**src/rtl/mctrl_pkg.sv**
```systemverilog
// Shared definitions for the multicycle controller: FSM states, opcodes,
// ALU operation codes and the decoded-control record.
package mctrl_pkg;

    typedef enum logic [2:0] {
        S_IDLE,
        S_FETCH,
        S_DECODE,
        S_EXEC,
        S_MEM,
        S_WB
    } state_t;

    localparam logic [6:0] OP_RTYPE  = 7'b0110011;
    localparam logic [6:0] OP_ITYPE  = 7'b0010011;
    localparam logic [6:0] OP_LOAD   = 7'b0000011;
    localparam logic [6:0] OP_STORE  = 7'b0100011;
    localparam logic [6:0] OP_BRANCH = 7'b1100011;
    localparam logic [6:0] OP_JALR   = 7'b1100111;

    localparam logic [3:0] ALU_ADD  = 4'b0000;
    localparam logic [3:0] ALU_SUB  = 4'b0001;
    localparam logic [3:0] ALU_AND  = 4'b0010;
    localparam logic [3:0] ALU_OR   = 4'b0011;
    localparam logic [3:0] ALU_XOR  = 4'b0100;
    localparam logic [3:0] ALU_SLL  = 4'b0101;
    localparam logic [3:0] ALU_SRL  = 4'b0110;
    localparam logic [3:0] ALU_SRA  = 4'b0111;
    localparam logic [3:0] ALU_SLT  = 4'b1000;
    localparam logic [3:0] ALU_SLTU = 4'b1001;

    localparam logic [31:0] NOP_INSTR = 32'h0000_0013;

    typedef struct packed {
        logic       illegal;
        logic       is_alu;
        logic       is_load;
        logic       is_store;
        logic       is_branch;
        logic       is_jalr;
        logic       alusrc_a;
        logic       alusrc_b;
        logic       taken;
        logic [3:0] alu_ctrl;
    } ctrl_t;

    // alt is funct7[5]; it selects SUB only for register-register ops
    function automatic logic [3:0] alu_from_funct3(input logic [2:0] funct3,
                                                   input logic       alt,
                                                   input logic       is_reg);
        logic [3:0] code;
        case (funct3)
            3'b000:  code = (alt && is_reg) ? ALU_SUB : ALU_ADD;
            3'b001:  code = ALU_SLL;
            3'b010:  code = ALU_SLT;
            3'b011:  code = ALU_SLTU;
            3'b100:  code = ALU_XOR;
            3'b101:  code = alt ? ALU_SRA : ALU_SRL;
            3'b110:  code = ALU_OR;
            default: code = ALU_AND;
        endcase
        return code;
    endfunction

endpackage

```
**src/rtl/mctrl_decoder.sv**
```systemverilog
// Combinational instruction decode: instruction class, ALU operand/op selects
// and branch outcome from the datapath flags.
module mctrl_decoder
    import mctrl_pkg::*;
(
    input  logic [31:0] instr,
    input  logic        zero,
    input  logic        lsb,
    output ctrl_t       ctrl
);

    logic [2:0] funct3;
    logic       flag;
    logic       unused_fields;

    assign funct3        = instr[14:12];
    assign unused_fields = ^{instr[31], instr[29:15], instr[11:7]};

    // Signed/unsigned compares report through the ALU result LSB, equality through zero
    assign flag = funct3[2] ? lsb : zero;

    always_comb begin
        ctrl          = '0;
        ctrl.alu_ctrl = ALU_ADD;
        case (instr[6:0])
            OP_RTYPE: begin
                ctrl.is_alu   = 1'b1;
                ctrl.alusrc_a = 1'b1;
                ctrl.alu_ctrl = alu_from_funct3(funct3, instr[30], 1'b1);
            end
            OP_ITYPE: begin
                ctrl.is_alu   = 1'b1;
                ctrl.alusrc_a = 1'b1;
                ctrl.alusrc_b = 1'b1;
                ctrl.alu_ctrl = alu_from_funct3(funct3, instr[30], 1'b0);
            end
            OP_LOAD: begin
                ctrl.is_load  = 1'b1;
                ctrl.alusrc_a = 1'b1;
                ctrl.alusrc_b = 1'b1;
            end
            OP_STORE: begin
                ctrl.is_store = 1'b1;
                ctrl.alusrc_a = 1'b1;
                ctrl.alusrc_b = 1'b1;
            end
            OP_BRANCH: begin
                ctrl.is_branch = 1'b1;
                ctrl.alusrc_a  = 1'b1;
                ctrl.alu_ctrl  = funct3[2] ? (funct3[1] ? ALU_SLTU : ALU_SLT) : ALU_SUB;
                ctrl.taken     = flag ^ funct3[0];
            end
            OP_JALR: begin
                ctrl.is_jalr  = 1'b1;
                ctrl.alusrc_a = 1'b1;
                ctrl.alusrc_b = 1'b1;
            end
            default: ctrl.illegal = 1'b1;
        endcase
    end

endmodule

```
**src/rtl/multicycle_ctrl.sv**
```systemverilog
// Multicycle control FSM with instruction/data memory handshakes.
// Optional MCTRL_PERF_CNT_EN adds retired_cnt/stall_cnt performance counters.
module multicycle_ctrl
    import mctrl_pkg::*;
(
    input  logic        clock,
    input  logic        reset_,
    input  logic        run,
    output logic        imem_req,
    input  logic        imem_ack,
    input  logic [31:0] imem_rdata,
    output logic        dmem_req,
    output logic        dmem_we,
    input  logic        dmem_ack,
    output logic [31:0] instr,
    input  logic        zero,
    input  logic        LSb_aluresult,
    output logic        pc_en,
    output logic        regwrite,
    output logic        memtoreg,
    output logic        alusrcA,
    output logic        alusrcB,
    output logic        selBranch,
    output logic        jump,
    output logic [3:0]  aluControl,
    output logic        illegal_instr,
    output logic        halted
`ifdef MCTRL_PERF_CNT_EN
    ,
    output logic [31:0] retired_cnt,
    output logic [31:0] stall_cnt
`endif
);

    state_t state_reg;
    ctrl_t  ctrl;

    mctrl_decoder u_decoder (
        .instr (instr),
        .zero  (zero),
        .lsb   (LSb_aluresult),
        .ctrl  (ctrl)
    );

    always_ff @(posedge clock or negedge reset_) begin
        if (!reset_) begin
            state_reg  <= S_IDLE;
            imem_req   <= 1'b0;
            dmem_req   <= 1'b0;
            dmem_we    <= 1'b0;
            instr      <= NOP_INSTR;
            regwrite   <= 1'b0;
            memtoreg   <= 1'b0;
            alusrcA    <= 1'b0;
            alusrcB    <= 1'b0;
            aluControl <= ALU_ADD;
            halted     <= 1'b1;
        end else begin
            case (state_reg)
                S_IDLE: begin
                    if (run) begin
                        state_reg <= S_FETCH;
                        imem_req  <= 1'b1;
                        halted    <= 1'b0;
                    end
                end
                S_FETCH: begin
                    if (imem_ack) begin
                        instr     <= imem_rdata;
                        imem_req  <= 1'b0;
                        state_reg <= S_DECODE;
                    end
                end
                S_DECODE: begin
                    if (ctrl.illegal) begin
                        if (run) begin
                            state_reg <= S_FETCH;
                            imem_req  <= 1'b1;
                        end else begin
                            state_reg <= S_IDLE;
                            halted    <= 1'b1;
                        end
                    end else begin
                        state_reg  <= S_EXEC;
                        alusrcA    <= ctrl.alusrc_a;
                        alusrcB    <= ctrl.alusrc_b;
                        aluControl <= ctrl.alu_ctrl;
                    end
                end
                S_EXEC: begin
                    if (ctrl.is_load || ctrl.is_store) begin
                        state_reg <= S_MEM;
                        dmem_req  <= 1'b1;
                        dmem_we   <= ctrl.is_store;
                    end else if (ctrl.is_alu) begin
                        state_reg <= S_WB;
                        regwrite  <= 1'b1;
                    end else begin
                        state_reg <= S_FETCH;
                        imem_req  <= 1'b1;
                    end
                end
                S_MEM: begin
                    if (dmem_ack) begin
                        dmem_req <= 1'b0;
                        dmem_we  <= 1'b0;
                        if (ctrl.is_store) begin
                            state_reg <= S_FETCH;
                            imem_req  <= 1'b1;
                        end else begin
                            state_reg <= S_WB;
                            regwrite  <= 1'b1;
                            memtoreg  <= 1'b1;
                        end
                    end
                end
                S_WB: begin
                    regwrite <= 1'b0;
                    memtoreg <= 1'b0;
                    if (run) begin
                        state_reg <= S_FETCH;
                        imem_req  <= 1'b1;
                    end else begin
                        state_reg <= S_IDLE;
                        halted    <= 1'b1;
                    end
                end
                default: begin
                    state_reg <= S_IDLE;
                    imem_req  <= 1'b0;
                    dmem_req  <= 1'b0;
                    halted    <= 1'b1;
                end
            endcase
        end
    end

    // PC strobes depend on same-cycle flags/acks, so they are decoded from the state
    always_comb begin
        pc_en         = 1'b0;
        selBranch     = 1'b0;
        jump          = 1'b0;
        illegal_instr = 1'b0;
        case (state_reg)
            S_DECODE: begin
                illegal_instr = ctrl.illegal;
                pc_en         = ctrl.illegal;
            end
            S_EXEC: begin
                pc_en     = ctrl.is_branch | ctrl.is_jalr;
                selBranch = ctrl.is_branch & ctrl.taken;
                jump      = ctrl.is_jalr;
            end
            S_MEM:   pc_en = ctrl.is_store & dmem_ack;
            S_WB:    pc_en = 1'b1;
            default: pc_en = 1'b0;
        endcase
    end

`ifdef MCTRL_PERF_CNT_EN
    always_ff @(posedge clock or negedge reset_) begin
        if (!reset_) begin
            retired_cnt <= '0;
            stall_cnt   <= '0;
        end else begin
            if (pc_en) begin
                retired_cnt <= retired_cnt + 32'd1;
            end
            if ((imem_req && !imem_ack) || (dmem_req && !dmem_ack)) begin
                stall_cnt <= stall_cnt + 32'd1;
            end
        end
    end
`endif

endmodule

```
**config.mk**
```make
export PLATFORM = asap7
export DESIGN_NAME = multicycle_ctrl
export DESIGN_NICKNAME = d
export VERILOG_FILES = /design/src/rtl/mctrl_pkg.sv /design/src/rtl/mctrl_decoder.sv /design/src/rtl/multicycle_ctrl.sv
export SDC_FILE = /design/constraint.sdc
export NUM_CORES = 1
export LEC_CHECK = 0
export BUFFER_PORTS_ARGS = -buffer_cell BUFx2_ASAP7_75t_R
export CAP_MARGIN = 10
export CORE_ASPECT_RATIO = 0.6
export CORE_MARGIN = 2
export CORE_UTILIZATION = 25
export CORNER = TC
export CTS_CLUSTER_DIAMETER = 10
export DETAILED_ROUTE_END_ITERATION = 10
export PLACE_DENSITY = 0.46
export SLEW_MARGIN = 20
export SYNTH_ARGS = -nofsm -noshare
export SYNTH_HDL_FRONTEND = slang
export SYNTH_SLANG_ARGS = --single-unit
export TNS_END_PERCENT = 10
```
**constraint.sdc**
```tcl
# times in ps, capacitances in fF
create_clock -name clock -period 690 [get_ports clock]
set_input_delay 69 -clock clock [delete_from_list [all_inputs] [get_ports clock]]
set_output_delay 69 -clock clock [all_outputs]
set_load 1 [all_outputs]
```
==> flow_summary_export.csv <==
group,metric,value,unit
pwr,power_frac_comb,0.485,
clocking,path_clk_slew,25,ps
setup_path,startpoint_type,"register",
sta,hold_viol_final,0,
synthesis,netlist_area,37.7,sq um
pwr,power_leakage,31.2,nW
setup_path,cp_slowest_stage_delay,121,ps
finish,largest_reg_flops,32,
clocking,cts_tree,"done",
pwr,ir_drop,1.54,mV
sta,tightest_slew,224,ps
clocking,cts_buffers,5,
sta,maxSlewViolCount,0,
drt,drt-vias-per-instance,6.17,
finish,area_growth,25.2,%
synthesis,synth_seq_area_share,0.473,
setup_path,r2r-end,"instr[28]",
synthesis,ys_seq_elements,47,
clocking,clock_sinks,47,
finish,multi_input_area,16.0,sq um
pwr,power.switching,161,uW
floorplanning,fp.dieH,13.5,microns
pwr,intPower,240,uW
clocking,cts-resized-gates,0,
grt,grt_pass1_wl,1480,microns
floorplanning,rows,34,
pwr,pwr-share-seq,0.419,
floorplanning,core-area,145,sq um
clocking,hold_buffers,0,
setup_path,required,742,ps
clocking,cts_max_level,2,
floorplanning,dieWidth,19.9,microns
finish,fin_util,0.326,
placement,placed_area,46.6,sq um
outcome,outcome,"finished, final reports clean",
setup_path,critical_path_depth,6,
clocking,cts_setup_buffers,0,
sta,fin_crit,405,ps
setup_path,r2r_cells,6,
placement,port_buffers,86,
grt,grt_usage,0.0441,
pwr,p_sw_frac,0.401,
clocking,cts_buffer_depth,2,
drt,route.detailed.drc,0,
floorplanning,boundaryPins,87,
finish,regArea,17.8,sq um
pwr,power.density,8500,nW/um^2
grt,grt_max_degree,48,
finish,drive_gt1_frac,0.329,
min_path,min_to,"instr[22]",
setup_path,cp_cell_sequence,"INVx5 > OR3x1 > NOR2x2 > BUFx3 > NOR2x1 > AO21x1",
sta,final.setup.worst_slack,285,ps
placement,place_ws,298,ps
sta,whs,28.6,ps
drt,via_count,2895,
finish,nNetsFinal,441,
setup_path,cp-end-kind,"register",
setup_path,cp_top_family,"simple AND/OR/NAND/NOR gates",
floorplanning,die_area,268,sq um
drt,firstDrtPassIters,4,
min_path,worstHoldPathType,"in -> reg",
grt,grt_overflow,0,
synthesis,syn_inst,275,
setup_path,path_class,"reg -> reg",
setup_path,r2r_slack,285,ps
drt,wirelength,972,microns
pwr,p_clk_frac,0.096,
finish,fillerInstances,736,
sta,grt_setup_unrepaired,"no",
grt,grt_pass1_vias,2601,
drt,drt_iter0_markers,42,
sta,setup_viol,0,
finish,n_antenna_cell,0,
finish,layout_commonest_cell,"BUFx2",
synthesis,ys_types,36,
clocking,clock_latency,57,ps
sta,tns,0,ps
drt,drtAntennaViolNets,0,
job,maxCapViolCount,0,
drt,wl_m4,102,microns
setup_path,r2r-start,"state_reg[2]",
synthesis,synth_ff_type,"DFFASRHQNx1",
min_path,hold_path_depth,2,
setup_path,crit_buf_inv,2,
sta,slew_headroom,0.301,
setup_path,slowest_stage,"DFFASRHQNx1",
placement,post-dp-hpwl,765,microns
setup_path,crit_arrival,456,ps
setup_path,cp_max_fo,36,
sta,max_freq,2.47,GHz
sta,finClkSkew,3.22,ps
synthesis,synthArstFlopShare,1.00,
synthesis,ys_warn_count,1,
finish,final_cell_mix,"BUFx2, AO21x1, DFFASRHQNx1, TIEHIx1, INVx1",
drt,wl_m3,372,microns
placement,gp_congestion,0.547,
synthesis,synth_area_per_cell,0.137,sq um
drt,wl_m2,439,microns
drt,wire_per_inst,2.07,microns
min_path,hp-start,"imem_rdata[22]",
finish,fin_area,47.2,sq um
clocking,root_buffer,"BUFx4",
sta,fin_crit_sh,0.586,
floorplanning,initial_core_util,0.260,
[layer usage]
layer	part of all wire	track usage	vias up
M7	0	0	-
M6	0	0	0
M5	0.059	0.0161	2
M4	0.10	0.0230	54
M3	0.38	0.0704	165
M2	0.45	0.109	1570
M1	-	-	1104
[logic make-up (layout without fill, tap and decap cells)]
group,after synthesis,in the layout,share of synthesized area
flops,47,47,0.473
simple gates,86,86,0.216
compound gates,78,78,0.205
other cells,1,47,0.00116
xor+xnor,1,1,0.00426
buf+inv,62,142,0.101
[per-stage QoR]
| stage | cells | power [mW] |
|---|---|---|
| 3_5_place_dp | 463 | 0.368 |
| 2_1_floorplan | 321 | 0.316 |
| 3_3_place_gp | 463 | 0.369 |
| 6_report | 469 | 0.401 |
| 5_1_grt | 469 | 0.424 |
| 4_1_cts | 469 | 0.407 |
[synth_stat cells (2+ instances only)]
| master | count | area share |
|---|---|---|
| OA211x2 | 4 | 0.012 |
| AND4x1 | 4 | 0.011 |
| OR2x2 | 2 | 0.0046 |
| INVx1 | 41 | 0.048 |
| OR5x1 | 2 | 0.0062 |
| BUFx6f | 4 | 0.015 |
| AND2x2 | 9 | 0.021 |
| AOI22x1 | 2 | 0.0077 |
| AO22x1 | 3 | 0.010 |
| NAND2x1 | 9 | 0.021 |
| OAI21x1 | 2 | 0.0062 |
| OR4x1 | 4 | 0.011 |
| AO21x1 | 47 | 0.11 |
| AND5x1 | 2 | 0.0062 |
| BUFx8 | 2 | 0.0093 |
| OA21x2 | 9 | 0.024 |
| AOI21x1 | 8 | 0.025 |
| NOR2x1 | 35 | 0.081 |
| INVx2 | 5 | 0.0077 |
| AND3x1 | 9 | 0.021 |
| DFFASRHQNx1 | 47 | 0.47 |
| BUFx2 | 7 | 0.014 |
| OR3x1 | 5 | 0.012 |
[worst register-to-register path, delay by kind of cell, from the launching register on]
kind / cells / stage delay (ps)
AO/OA/AOI/OAI: 1 / 26
buffers and inverters: 2 / 110
flip-flops: 1 / 121
AND/OR/NAND/NOR: 3 / 143
[worst max path at each step]
| stage | start | to |
|---|---|---|
| after floorplan | instr[1] | pc_en |
| after global placement | state_reg[2] | instr[28] |
| after detailed placement | state_reg[1] | instr[28] |
| after CTS | state_reg[2] | pc_en |
| after global routing | state_reg[2] | instr[28] |
| final | state_reg[2] | instr[28] |
[power groups by stage]
| stage | sequential [mW] | combinational (mW) | clock, mW |
|---|---|---|---|
| 3_5_place_dp | 0.171 | 0.198 | 0 |
| 6_report | 0.168 | 0.194 | 0.0384 |
| 5_1_grt | 0.172 | 0.209 | 0.0429 |
| 2_1_floorplan | 0.155 | 0.161 | 0 |
| 4_1_cts | 0.169 | 0.198 | 0.0404 |
| 3_3_place_gp | 0.172 | 0.197 | 0 |
[layout make-up]
cell class | count | area share
multi-input cells | 165 | 0.340
clock buffers | 6 | 0.0124
tie cells | 47 | 0.0436
repair buffers | 87 | 0.135
inverters | 49 | 0.0498
flip-flops and latches | 47 | 0.378
well taps | 68 | 0.0420
No activity file was read; power rests on OpenSTA's default activity.
